==> src/rtl/bit_serializer_pkg.sv <==
// Shared constants for the serial bit-stream path (serializer feeding the sequence detector).
// Holds shift-order encodings, the default idle level and stream width constants.
package bit_serializer_pkg;

  localparam bit SHIFT_MSB_FIRST = 1'b1;
  localparam bit SHIFT_LSB_FIRST = 1'b0;

  localparam bit IDLE_BIT_DEFAULT = 1'b0;

  // One bit per clock travels between serializer and detector
  localparam int SER_BIT_W      = 1;
  localparam int DEFAULT_WORD_W = 8;
  localparam int DEFAULT_CNT_W  = 16;

endpackage

==> src/rtl/serializer_hold_reg.sv <==
// One-entry holding register with a full flag; lets the serializer accept the
// next word while the current one is still shifting out.
module serializer_hold_reg
  import bit_serializer_pkg::*;
#(
  parameter int WIDTH = DEFAULT_WORD_W
) (
  input  logic             clk,
  input  logic             reset,
  input  logic             write_en,
  input  logic [WIDTH-1:0] write_data,
  input  logic             read_en,
  output logic [WIDTH-1:0] hold_data,
  output logic             hold_full
);

  // Write and read never coincide: writes are only possible while empty
  always_ff @(posedge clk) begin
    if (reset) begin
      hold_full <= 1'b0;
    end else if (write_en) begin
      hold_data <= write_data;
      hold_full <= 1'b1;
    end else if (read_en) begin
      hold_full <= 1'b0;
    end
  end

endmodule

==> src/rtl/bit_serializer.sv <==
// Parallel-in, serial-out stage: words arrive over valid/ready and leave one bit
// per clock with no gap between consecutive words.
module bit_serializer
  import bit_serializer_pkg::*;
#(
  parameter int WIDTH     = DEFAULT_WORD_W,
  parameter bit MSB_FIRST = SHIFT_MSB_FIRST,
  parameter bit IDLE_BIT  = IDLE_BIT_DEFAULT,
  parameter int CNT_W     = DEFAULT_CNT_W
) (
  input  logic             clk,
  input  logic             reset,
  input  logic [WIDTH-1:0] in_data,
  input  logic             in_valid,
  output logic             in_ready,
  output logic             ser_bit,
  output logic             ser_valid,
  output logic             word_start,
  output logic             word_last,
  output logic             busy,
  output logic [CNT_W-1:0] words_sent
);

  localparam int BC_W = $clog2(WIDTH);

  logic [WIDTH-1:0] sreg;
  logic [BC_W-1:0]  bit_cnt;
  logic             active;
  logic [WIDTH-1:0] hold_data;
  logic             hold_full;

  logic transfer;
  logic at_last;
  logic shifter_free;
  logic load_hold;
  logic load_bypass;

  assign in_ready     = !hold_full && !reset;
  assign transfer     = in_valid && in_ready;
  assign at_last      = active && (bit_cnt == BC_W'(WIDTH - 1));
  assign shifter_free = !active || at_last;
  assign load_hold    = shifter_free && hold_full;
  assign load_bypass  = shifter_free && !hold_full && transfer;

  serializer_hold_reg #(
    .WIDTH(WIDTH)
  ) u_hold (
    .clk       (clk),
    .reset     (reset),
    .write_en  (transfer && !shifter_free),
    .write_data(in_data),
    .read_en   (load_hold),
    .hold_data (hold_data),
    .hold_full (hold_full)
  );

  // A word finishing its last bit can be replaced by the next one on the same
  // edge, which is what keeps ser_valid continuous under back-to-back traffic.
  always_ff @(posedge clk) begin
    if (reset) begin
      active     <= 1'b0;
      bit_cnt    <= '0;
      words_sent <= '0;
    end else begin
      if (at_last) begin
        words_sent <= words_sent + CNT_W'(1);
      end
      if (load_hold) begin
        sreg    <= hold_data;
        active  <= 1'b1;
        bit_cnt <= '0;
      end else if (load_bypass) begin
        sreg    <= in_data;
        active  <= 1'b1;
        bit_cnt <= '0;
      end else if (shifter_free) begin
        active <= 1'b0;
      end else begin
        if (MSB_FIRST) begin
          sreg <= {sreg[WIDTH-2:0], 1'b0};
        end else begin
          sreg <= {1'b0, sreg[WIDTH-1:1]};
        end
        bit_cnt <= bit_cnt + BC_W'(1);
      end
    end
  end

  assign ser_bit    = active ? (MSB_FIRST ? sreg[WIDTH-1] : sreg[0]) : IDLE_BIT;
  assign ser_valid  = active;
  assign word_start = active && (bit_cnt == '0);
  assign word_last  = at_last;
  assign busy       = active || hold_full;

endmodule

==> config.mk <==
export PLATFORM = ihp-sg13g2
export DESIGN_NAME = bit_serializer
export DESIGN_NICKNAME = d
export VERILOG_FILES = /design/src/rtl/bit_serializer_pkg.sv /design/src/rtl/serializer_hold_reg.sv /design/src/rtl/bit_serializer.sv
export SDC_FILE = /design/constraint.sdc
export NUM_CORES = 1
export LEC_CHECK = 0
export ABC_CLOCK_PERIOD_IN_PS = 1450
export BUFFER_PORTS_ARGS = -buffer_cell sg13g2_buf_2
export CORE_MARGIN = 20
export CORE_UTILIZATION = 35
export CTS_BUF_LIST = sg13g2_buf_4 sg13g2_buf_8
export DETAILED_ROUTE_END_ITERATION = 10
export PLACE_DENSITY = 0.61
export SLEW_MARGIN = 25
export SYNTH_ARGS = -nofsm -noshare
export SYNTH_HDL_FRONTEND = slang
export SYNTH_SLANG_ARGS = --single-unit
==> constraint.sdc <==
create_clock -name clk -period 1.45 [get_ports clk]
set_input_delay 0.0725 -clock clk [delete_from_list [all_inputs] [get_ports clk]]
set_output_delay 0.0725 -clock clk [all_outputs]
set_load 0.005 [all_outputs]
### Word level (Yosys, flattened, before mapping)

Cells that the tools add are included.

* flip-flop bits (word level): 37
* output and inout bits: 22

* bitwise gates (word level): 1
* reduce and logical (&&, ||, !) cells: 20
* multiplexer cells: 9
* $add $sub $neg: 2
* eq/ne operators: 2

Operators with widths (number)
* 2-to-1 mux 8 bit: 3
* adder 16 x 1 -> 16 bit, second input constant: 1
* logical AND 1 bit: 8
* 2-to-1 mux 1 bit: 6
* zero test 1 bit: 4
* AND reduction 2 bit: 2
* adder 3 x 1 -> 3 bit, second input constant: 1
* equality test 3 bit, second input constant: 1
* zero test 3 bit: 1
* inequality test 3 x 1 -> 1 bit, second input constant: 1
* nonzero test 3 bit: 1
* OR reduction 3 bit: 1
* logical OR 1 bit: 2
* nonzero test 2 bit: 1
* inverter 1 bit: 1

### Depth between registers and ports, before layout

Gate-level depths: netlist of run 1.

* depth after elaboration: 7
* depth in mapped cells: 6
* depth with buffers taken out: 5

### By module

Synthesis of run 1 repeated with hierarchy kept, for this count alone.

* cells, all modules: 209
* area, all modules: 3550.7 um^2

Modules (own cells, without submodules)
* bit_serializer: area each 2897.5 um^2, cells an instance 186, instances 1, sequential area each 1371.7 um^2
* serializer_hold_reg: area each 653.2 um^2, cells an instance 23, instances 1, sequential area each 440.9 um^2

### Worst setup path before layout of run 1

Ideal clock, no wire load.

* kind: reg-to-reg
* from: reg bit_cnt[1]
* to: reg words_sent[12]
* required time: 1.333 ns
* slack: 0.240 ns
* stages on the path, launching flop included: 7
* setup time: 0.117 ns
* clock period less this slack: 1.210 ns
* arrival: 1.093 ns
* cells stage by stage: dfrbpq_1 nand4_1 inv_4 nand3_1 buf_4 or4_1 nand2_1

* cells in the longest elaborated chain, start to end: 2

RTL lines
* start: declaration: line bit_serializer.sv:27 `logic [BC_W-1:0] bit_cnt;`
* start signal: assignment: line bit_serializer.sv:84 `bit_cnt <= bit_cnt + BC_W'(1);`
* equality test 3 bit: line bit_serializer.sv:40 `assign at_last = active && (bit_cnt == BC_W'(WIDTH - 1));`
* logical AND 1 bit: line bit_serializer.sv:40
* net word_last: line bit_serializer.sv:19 `output logic word_last,`
* end signal: assignment: line bit_serializer.sv:66 `words_sent <= words_sent + CNT_W'(1);`
* end: declaration: line bit_serializer.sv:21 `output logic [CNT_W-1:0] words_sent`

The timed path passes the listed nets, and every way through them passes these cells.
A chain may end at the register's enable or synchronous reset.

### Worst setup path in the final report of run 1

* from: reg bit_cnt[1]
* to: reg words_sent[12]

* cells in the longest elaborated chain, start to end: 2

RTL lines (line)
* equality test 3 bit: bit_serializer.sv:40
* logical AND 1 bit: bit_serializer.sv:40

Every way passes these cells.

==> results of run 1 <==
## worst max-delay path by stage
| stage | endpoint | slack, ns |
|---|---|---|
| 2_1_floorplan | words_sent[12]$_SDFFE_PP0P_ | 0.24 |
| 3_3_place_gp | words_sent[15]$_SDFFE_PP0P_ | 0.18 |
| 3_5_place_dp | words_sent[12]$_SDFFE_PP0P_ | 0.20 |
| 4_1_cts | words_sent[12]$_SDFFE_PP0P_ | 0.18 |
| 5_1_grt | words_sent[12]$_SDFFE_PP0P_ | 0.06 |
| 6_report | words_sent[12]$_SDFFE_PP0P_ | 0.18 |
## Yosys cell counts
library cell	number	area share, %
inv_4	1	0.31
a21oi_1	23	6.0
nand4_1	7	2.2
nand2_1	13	2.7
nor2_1	17	3.5
nor3_1	2	0.52
xor2_1	5	2.1
tiehi	1	0.21
and3_1	3	1.1
or3_1	1	0.36
buf_2	1	0.26
and4_1	1	0.41
nand2b_1	3	0.78
nor2b_1	2	0.52
inv_1	12	1.9
and4_2	1	0.47
a22oi_1	3	0.93
dfrbpq_1	37	52
buf_8	1	0.67
or2_1	1	0.26
xnor2_1	5	2.1
buf_4	2	0.83
a221oi_1	7	2.9
buf_1	5	1.0
or3_2	3	1.2
nor4_1	3	0.93
and2_1	4	1.0
o21ai_1	24	6.2
nand3_1	8	2.1
mux2_1	8	4.1
or4_1	1	0.41
nand3b_1	1	0.36
## state kept, by name (all words and copies together), names as in the netlist
signal / cells
bit_cnt: 3
ser_valid: 1
sreg: 8
u_hold.hold_data: 8
u_hold.hold_full: 1
words_sent: 16
## stage by stage
stage	std cells	util [%]	instance area (µm²)	power (mW)	hold WS (ns)
after floorplan	242	-	3770	1.67	0.198
after global placement	278	43.0	4050	1.73	0.261
after detailed placement	278	43.0	4050	1.73	0.270
after CTS	290	44.5	4200	2.20	0.0276
after global routing	290	44.5	4200	2.26	0.0167
final	290	44.5	4200	2.18	0.0300
## cells by family (layout without fill, tap and decap cells)
family	Yosys count	after routing	share of synthesized area [%]
AOI/OAI and AO/OA	57	57	16.0
and+or+nand+nor	71	71	18.8
xor gates and xnor gates	10	10	4.14
DFF	37	37	51.7
buffers and inverters	22	70	4.97
other	1	37	0.207
muxes	8	8	4.14
## layout make-up
cell class	count	area, µm²
Clock buffer	9	131
Clock inverter	3	16.3
Fill cell	597	5230
Inverter	13	76.2
Multi-Input combinational cell	146	1510
Sequential cell	37	1810
Tie cell	37	269
Timing Repair Buffer	45	385
## per-layer routing
layer / track usage [%] / wire, µm
Metal4: 0 / 56
Metal3: 7.11 / 2720
Metal5: 0 / 0
Metal2: 11.5 / 3440
## power groups by stage
stage | sequential, mW | clock [mW] | combinational [mW]
global route | 1.56 | 0.519 | 0.178
global placement | 1.57 | 0 | 0.155
CTS | 1.56 | 0.482 | 0.158
floorplan | 1.56 | 0 | 0.116
detailed placement | 1.57 | 0 | 0.157
finish | 1.55 | 0.464 | 0.157
## worst max-delay path, delay by kind of cell, from the launching register on
family	cells	cell delay [ns]
flip-flops	1	0.25
AND/OR/NAND/NOR	4	0.50
buffers and inverters	3	0.41
==> metrics.md, run 1 <==
| Metric | Value |
|---|---|
| Sequential cell area fraction in the yosys report | 51.7% |
| Vias per Instance | approximately 5.6 |
| Net switching power | 357 µW |
| Number of global-route vias before repair | between 1500 and 2000 |
| Later-pin clock latency in the skew report | between 0.2 and 0.25 ns |
| Clk buf depth | 2 |
| Worst reg2reg path depth | 7 |
| Max-fanout violation count | 0 |
| Critical path data arrival time | 1.38 ns |
| Clk slew on worst S/H paths | 0.04 ns |
| First-pass GRT wire length | a little under 10000 µm |
| Unrepaired setup endpoints after global routing | no |
| Max_slew headroom | 86.8% |
| WP data required | 1.56 ns |
| Final hold vios | 0 |
| GP Congestion | 0.488 |
| Mean Syn Cell Area | 17.0 µm² |
| Final wirelength | 6220 µm |
| Largest net degree at the start of global routing | 9 |
| Worst Skew | around 0.0034 ns |
| 1st-iter DRT viols | 79 |
| Vias | roughly 1600 |
| DIE AREA | between 15000 and 20000 µm² |
| Max-slew violations | 0 |
| Total Nets Final | 300 |
| Hold Path Origin | reset |
| Post-CTS Resized | 0 |
| Postcts setup bufs | 0 |
| Post-CTS Hold Fix Bufs | 0 |
| CP Max Fanout | 8 |
| Final ANT Viol Nets | 0 |
| Netlist cell types | 32 |
| RR Startpoint | bit_cnt[1]$_SDFFE_PP0N_ |
| Clk pwr share | 21.3% |
| Tap cells | 0 |
| Hold Path Class | in2reg |
| Hold Crit Endpoint | words_sent[15]$_SDFFE_PP0P_ |
| Die Y | 140 µm |
| Reg2reg setup slack | 0.18 ns |
| DR WL/cell | about 21 µm |
| Crit path launch | bit_cnt[1]$_SDFFE_PP0N_ |
| CTS Sinks | 37 |
| Synth Instances | 206 |
| CP max stage delay | 0.25 ns |
| Clock root buffer | buf_4 |
| Crit end category | flip-flop |
| Switching share of power | 16.4% |
| Worst-Margin Slew | 0.331 ns |
| Ports | 33 |
| First-pass iteration count of the detailed router | 4 |
| CP max-delay cell | dfrbpq_1 |
| Synth Register Bits | 37 |
| TritonCTS clock tree | built |
| Max Clock Freq | between 700 and 800 MHz |
| Crit Path Class | reg2reg |
| Worst-path cell chain | nand4_1 -> buf_1 -> inv_4 -> nand3_1 -> buf_1 -> or4_1 -> nand2_1 |
| CTS H-tree depth | 3 |
| Combinational power share | 7.2% |
| RR Endpoint | words_sent[12]$_SDFFE_PP0P_ |
| Initial antenna violation count | 0 |
| Outcome | finished clean |
| I/O Buffers | 32 |
| Die Width | ~140 µm |
| DRC viols | 0 |
| Setup TNS | 0 ns |
| Most frequent cells in the layout | dfrbpq_1, tiehi, buf_2 |
| PnR worst setup slack | 0.184 ns |
| Period utilisation layout | 87.3% |
| Warnings from Yosys | 1 |
| CP dominant cell by count | buf_1 |
| Final Setup Violations | 0 |
| Grt ovf | 0 |
| ANT cells | 0 |
| Leak Pwr | roughly 340 nW |
| Share of layout cells above drive strength 1 | between 15 and 20% |
| Mapped cell area | 3510 µm² |
| Core ar. | roughly 9400 µm² |
| Rows | 25 |
| Total CTS buffers | 9 |
| Int Power | 1.82 mW |
| Minimum clock period after layout | 1.27 ns |
| Gr usage total | under 10% |
| PD cells | 518 nW/µm² |
| Detailed placement HPWL | 4780 µm |
| Max Cap Violations | 0 |
| Startpoint types | flip-flop |
| Pre-CTS setup slack | about 0.20 ns |
| Sequential power share | between 70% and 80% |
| Peak supply drop | 3200 µV |
| Initial Util | between 30% and 40% |
| WHS Path Cells | 2 |
| Synthesis-to-layout area growth | 19.8% |
(Power assumes the default switching activity.)
==> run 2, diff against run 1 <==
--- a/config.mk
+++ b/config.mk
@@ -8,10 +8,10 @@
 export ABC_CLOCK_PERIOD_IN_PS = 1450
 export BUFFER_PORTS_ARGS = -buffer_cell sg13g2_buf_2
 export CORE_MARGIN = 20
-export CORE_UTILIZATION = 35
+export CORE_UTILIZATION = 50
 export CTS_BUF_LIST = sg13g2_buf_4 sg13g2_buf_8
 export DETAILED_ROUTE_END_ITERATION = 10
-export PLACE_DENSITY = 0.61
+export PLACE_DENSITY = 0.73
 export SLEW_MARGIN = 25
 export SYNTH_ARGS = -nofsm -noshare
 export SYNTH_HDL_FRONTEND = slang
==> metrics.md, run 2 (same netlist as run 1, synthesis figures left out) <==
| Metric | Value |
|---|---|
| Post-CTS Resized | 0 (unchanged) |
| 1st-iter DRT viols | 73 (was 79) |
| Final wirelength | 6000 µm (was 6220 µm) |
| First-pass iteration count of the detailed router | 4 (unchanged) |
| Final hold vios | 0 (unchanged) |
| Grt ovf | 0 (unchanged) |
| Final ANT Viol Nets | 0 (unchanged) |
| DRC viols | 0 (unchanged) |
| Vias per Instance | 5.49 (was 5.61) |
| Placed insts | 278 (unchanged) |
| Max Clock Freq | 778 MHz (was 790 MHz) |
| PD cells | 518 nW/µm² (about the same) |
| Critical path data arrival time | 1.39 ns (was 1.38 ns) |
| Hold Path Origin | in_data[2] (was reset) |
| Max reg flops | 16 (unchanged) |
| Post-CTS Hold Fix Bufs | 0 (unchanged) |
| Synthesis-to-layout area growth | 19.8% (unchanged) |
| CTS Sinks | 37 (unchanged) |
| Cell family with most CP delay | buffers and inverters (was simple AND/OR/NAND/NOR gates) |
| Max-slew violations | 0 (unchanged) |
| Pre-CTS setup slack | 0.183 ns (was 0.203 ns) |
| Worst reg2reg path depth | 8 (was 7) |
| Detailed placement HPWL | 4610 µm (was 4780 µm) |
| WP data required | 1.56 ns (about the same) |
| Clk buf depth | 2 (unchanged) |
| Reg2reg setup slack | 0.17 ns (was 0.18 ns) |
| CTS H-tree depth | 3 (unchanged) |
| Die Width | 124 µm (was 140 µm) |
| Final Setup Violations | 0 (unchanged) |
| Later-pin clock latency in the skew report | 0.22 ns (about the same) |
| Power, Total | 2.17 mW (was 2.18 mW) |
| I/O Buffers | 32 (unchanged) |
| Leak Pwr | 168 nW (was 339 nW) |
| Startpoint types | flip-flop (unchanged) |
| Max-fanout violation count | 0 (unchanged) |
| Worst-path cell chain | nand4_1 -> buf_1 -> inv_4 -> nand3_1 -> buf_1 -> buf_1 -> or4_1 -> nand2_1 (was nand4_1 -> buf_1 -> inv_4 -> nand3_1 -> buf_1 -> or4_1 -> nand2_1) |
| Tap cells | 0 (unchanged) |
| Initial antenna violation count | 0 (unchanged) |
| Outcome | finished clean (unchanged) |
| Core ar. | 6630 µm² (was 9430 µm²) |
| Worst-Margin Slew | 0.325 ns (was 0.331 ns) |
| CP Max Fanout | 7 (was 8) |
| ANT cells | 0 (unchanged) |
| Crit Path Class | reg2reg (unchanged) |
| Max_slew headroom | 87.0% (was 86.8%) |
| Initial Util | 52.9% (was 37.2%) |
| CP max-delay cell | dfrbpq_1 (unchanged) |
| Largest regs | words_sent: 16 flops, sreg: 8 flops, u_hold.hold_data: 8 flops (unchanged) |
| CP dominant cell by count | buf_1 (unchanged) |
| Max Cap Violations | 0 (unchanged) |
| CP max stage delay | 0.25 ns (about the same) |
| Most frequent cells in the layout | dfrbpq_1, tiehi, buf_2 (unchanged) |
| WHS Path Cells | 2 (unchanged) |
| PnR worst setup slack | 0.165 ns (was 0.184 ns) |
| Clock root buffer | buf_4 (unchanged) |
| Gr usage total | 5.71% (was 4.51%) |
| DIE AREA | 15300 µm² (was 19600 µm²) |
| DR WL/cell | 20.7 µm (was 21.4 µm) |
| GP Congestion | 0.487 (was 0.488) |
| Minimum clock period after layout | 1.28 ns (was 1.27 ns) |
| First-pass GRT wire length | 9870 µm (was 9780 µm) |
| Largest register by flop count | words_sent (unchanged) |
| Worst Skew | 0.00364 ns (was 0.00343 ns) |
| Number of global-route vias before repair | 1643 (was 1597) |
| Rows | 21 (was 25) |
| Peak supply drop | 4930 µV (was 3200 µV) |
| Share of layout cells above drive strength 1 | 15.9% (unchanged) |
| Postcts setup bufs | 0 (unchanged) |
| Largest net degree at the start of global routing | 9 (unchanged) |
| Ports | 33 (unchanged) |
| Final non-filler cell total | 290 (unchanged) |
| Die Y | 124 µm (was 140 µm) |
| Hold_ws | 0.0496 ns (was 0.0300 ns) |
| Unrepaired setup endpoints after global routing | no (unchanged) |
| Crit path buffers/inverters | 4 (was 3) |
| Hold Crit Endpoint | u_hold.hold_data[2]$_DFFE_PP_ (was words_sent[15]$_SDFFE_PP0P_) |
| TritonCTS clock tree | built (unchanged) |
| Period utilisation layout | 88.6% (was 87.3%) |
| RR Startpoint | bit_cnt[1]$_SDFFE_PP0N_ (unchanged) |
| Hold Path Class | in2reg (unchanged) |
| Total CTS buffers | 9 (unchanged) |
| Vias | 1591 (was 1627) |
| Total Nets Final | 300 (unchanged) |
| Setup TNS | 0 ns (unchanged) |
| RR Endpoint | words_sent[12]$_SDFFE_PP0P_ (unchanged) |
| Crit end category | flip-flop (unchanged) |
| Clk slew on worst S/H paths | 0.04 ns (about the same) |
[run 2: where the power goes]
part           switching (mW)  internal, mW  total (mW)
registers              0.0438          1.51        1.55
clock network           0.227         0.233       0.460
logic                  0.0850        0.0735       0.159
[run 2: worst max path at each step]
stage          depth (start not counted)  slack, ns               startpoint                     endpoint
6_report                               8       0.17  bit_cnt[1]$_SDFFE_PP0N_  words_sent[12]$_SDFFE_PP0P_
5_1_grt                                8       0.08  bit_cnt[1]$_SDFFE_PP0N_  words_sent[12]$_SDFFE_PP0P_
4_1_cts                                8       0.17  bit_cnt[1]$_SDFFE_PP0N_  words_sent[12]$_SDFFE_PP0P_
3_5_place_dp                           8       0.18  bit_cnt[1]$_SDFFE_PP0N_  words_sent[12]$_SDFFE_PP0P_
3_3_place_gp                           8       0.22  bit_cnt[1]$_SDFFE_PP0N_  words_sent[12]$_SDFFE_PP0P_
2_1_floorplan                          6       0.24  bit_cnt[1]$_SDFFE_PP0N_  words_sent[12]$_SDFFE_PP0P_
[run 2: layout make-up]
class	count	area, µm²
Clock buffer	9	131
Clock inverter	3	16.3
Fill cell	361	2430
Inverter	13	76.2
Multi-Input combinational cell	146	1510
Sequential cell	37	1810
Tie cell	37	269
Timing Repair Buffer	45	385
[run 2: stage by stage]
| stage | utilization [%] | instance area (µm²) |
|---|---|---|
| after detailed placement | 61.1 | 4050 |
| after floorplan | - | 3770 |
| after global placement | 61.1 | 4050 |
| final | 63.4 | 4200 |
| after CTS | 63.4 | 4200 |
| after global routing | 63.4 | 4200 |
[run 2: worst register-to-register path: stages (launching register included)]
cell,delay (ns)
dfrbpq_1,0.25
nand4_1,0.12
buf_1,0.16
inv_4,0.06
nand3_1,0.10
buf_1,0.15
buf_1,0.11
or4_1,0.18
nand2_1,0.04
[run 2: per-layer routing]
metal   global-route usage [%]  wire length, µm  vias to the layer above  part of all wire (%)
Metal5                       0                0                        -                     0
Metal4                       0              115                        0                   1.9
Metal3                    8.22             2480                       31                    41
Metal2                    15.6             3400                      666                    57
Metal1                       -                -                      894                     -
==> run 3, diff against run 2 <==
--- a/config.mk
+++ b/config.mk
@@ -10,8 +10,9 @@
 export CORE_MARGIN = 20
 export CORE_UTILIZATION = 50
 export CTS_BUF_LIST = sg13g2_buf_4 sg13g2_buf_8
+export CTS_CLUSTER_DIAMETER = 80
 export DETAILED_ROUTE_END_ITERATION = 10
-export PLACE_DENSITY = 0.73
+export PLACE_DENSITY_LB_ADDON = 0.05
 export SLEW_MARGIN = 25
 export SYNTH_ARGS = -nofsm -noshare
 export SYNTH_HDL_FRONTEND = slang
==> metrics.md, run 3 (same netlist as run 1, synthesis figures left out) <==
| Metric | Value |
|---|---|
| Die Y | 124 µm (unchanged) |
| Startpoint types | flip-flop (unchanged) |
| Max Cap Violations | 0 (unchanged) |
| Final wirelength | 5950 µm (was 6000 µm) |
| Max_slew headroom | 87.1% (was 87.0%) |
| Clk slew on worst S/H paths | 0.04 ns (about the same) |
| GP Congestion | 0.478 (was 0.487) |
| Peak supply drop | 3610 µV (was 4930 µV) |
| DRC viols | 0 (unchanged) |
| Final hold vios | 0 (unchanged) |
| Final Util | 63.5% (was 63.4%) |
| Core ar. | 6630 µm² (unchanged) |
| Crit Path Class | reg2reg (unchanged) |
| Tap cells | 0 (unchanged) |
| Unrepaired setup endpoints after global routing | no (unchanged) |
| Clock root buffer | buf_4 (unchanged) |
| Max-slew violations | 0 (unchanged) |
| Worst-Margin Slew | 0.324 ns (was 0.325 ns) |
| Number of global-route vias before repair | 1673 (was 1643) |
| Max-fanout violation count | 0 (unchanged) |
| Crit path launch | bit_cnt[1]$_SDFFE_PP0N_ (unchanged) |
| RR Startpoint | bit_cnt[1]$_SDFFE_PP0N_ (unchanged) |
| Total CTS buffers | 9 (unchanged) |
| Clk buf depth | 2 (unchanged) |
| Largest regs | words_sent: 16 flops, sreg: 8 flops, u_hold.hold_data: 8 flops (unchanged) |
| First-pass GRT wire length | 9690 µm (was 9870 µm) |
| Gr usage total | 5.56% (was 5.71%) |
| Share of layout cells above drive strength 1 | 15.8% (was 15.9%) |
| Die Width | 124 µm (unchanged) |
| Rows | 21 (unchanged) |
| Initial Util | 52.9% (unchanged) |
| Largest register by flop count | words_sent (unchanged) |
| Setup TNS | 0 ns (unchanged) |
| Worst Skew | 0.00510 ns (was 0.00364 ns) |
| Final ANT Viol Nets | 0 (unchanged) |
| PD cells | 518 nW/µm² (about the same) |
| Minimum clock period after layout | 1.30 ns (was 1.28 ns) |
| CP Max Fanout | 8 (was 7) |
| ANT cells | 0 (unchanged) |
| Detailed placement HPWL | 4460 µm (was 4610 µm) |
| Post-CTS Resized | 0 (unchanged) |
| Crit end category | flip-flop (unchanged) |
| Hold Path Class | in2reg (unchanged) |
| I/O Buffers | 32 (unchanged) |
| WP data required | 1.55 ns (was 1.56 ns) |
| Period utilisation layout | 89.8% (was 88.6%) |
| Most frequent cells in the layout | dfrbpq_1, tiehi, buf_2 (unchanged) |
| DIE AREA | 15300 µm² (unchanged) |
| Post-CTS Hold Fix Bufs | 0 (unchanged) |
| First-pass iteration count of the detailed router | 4 (unchanged) |
| 1st-iter DRT viols | 69 (was 73) |
| Later-pin clock latency in the skew report | 0.22 ns (about the same) |
| DR WL/cell | 20.4 µm (was 20.7 µm) |
| Grt ovf | 0 (unchanged) |
| TritonCTS clock tree | built (unchanged) |
| Synthesis-to-layout area growth | 20.0% (was 19.8%) |
| Critical path data arrival time | 1.41 ns (was 1.39 ns) |
| Final Setup Violations | 0 (unchanged) |
| Vias | 1620 (was 1591) |
| CTS H-tree depth | 3 (unchanged) |
| Initial antenna violation count | 0 (unchanged) |
| Max Clock Freq | 768 MHz (was 778 MHz) |
| Outcome | finished clean (unchanged) |
| Largest net degree at the start of global routing | 9 (unchanged) |
| Postcts setup bufs | 0 (unchanged) |
| Max reg flops | 16 (unchanged) |
| Ports | 33 (unchanged) |
| Hold Path Origin | in_data[1] (was in_data[2]) |
| CTS Sinks | 37 (unchanged) |
| Total Nets Final | 301 (was 300) |
| Leak Pwr | 164 nW (was 168 nW) |
| Vias per Instance | 5.57 (was 5.49) |
-- run 3: changes by cell type in the layout (fill, tap and decap cells not counted) --
| cell | previous run | this run |
|---|---|---|
| buf_1 | 13 | 14 |
-- run 3: power breakdown --
part | switching [mW] | internal, mW
clock | 0.237 | 0.233
sequential | 0.0440 | 1.51
combinational | 0.0820 | 0.0738
total | 0.363 | 1.82
-- run 3: per-layer routing --
layer | global-route usage, % | vias to the layer above | wire [µm]
Metal5 | 0 | - | 0
Metal4 | 0 | 0 | 68
Metal3 | 8.52 | 14 | 2590
Metal2 | 14.5 | 711 | 3290
Metal1 | - | 895 | -
-- run 3: cell type report --
cell class              instances  area (µm²)
fillers                       365        2420
flip-flops and latches         37        1810
multi-input cells             146        1510
repair buffers                 46         392
tie cells                      37         269
clock buffers                   9         131
inverters                      13        76.2
clock inverters                 3        16.3
-- run 3: final timing paths --
kind | to | slack [ns] | depth (start not counted)
max reg2reg | words_sent[9]$_SDFFE_PP0P_ | 0.15 | 8
max | words_sent[9]$_SDFFE_PP0P_ | 0.15 | 8
min reg2reg | sreg[5]$_DFFE_PP_ | 0.30 | 2
min | u_hold.hold_data[1]$_DFFE_PP_ | 0.05 | 2
-- run 3: metrics by stage --
step                area (µm²)  hold slack [ns]  power, mW  cells  setup WS, ns
finish                    4210           0.0463       2.18    291         0.147
global route              4210           0.0242       2.26    291        0.0143
floorplan                 3770            0.198       1.67    242         0.240
global placement          4060            0.271       1.72    279         0.205
CTS                       4210           0.0363       2.20    291         0.162
detailed placement        4060            0.275       1.73    279         0.177
-- run 3: critical path: stages, from the launching register on --
cell      delay (ns)
dfrbpq_1        0.25
nand4_1         0.14
buf_1           0.16
inv_4           0.07
nand3_1         0.10
buf_1           0.15
buf_1           0.12
o21ai_1         0.11
a21oi_1         0.09
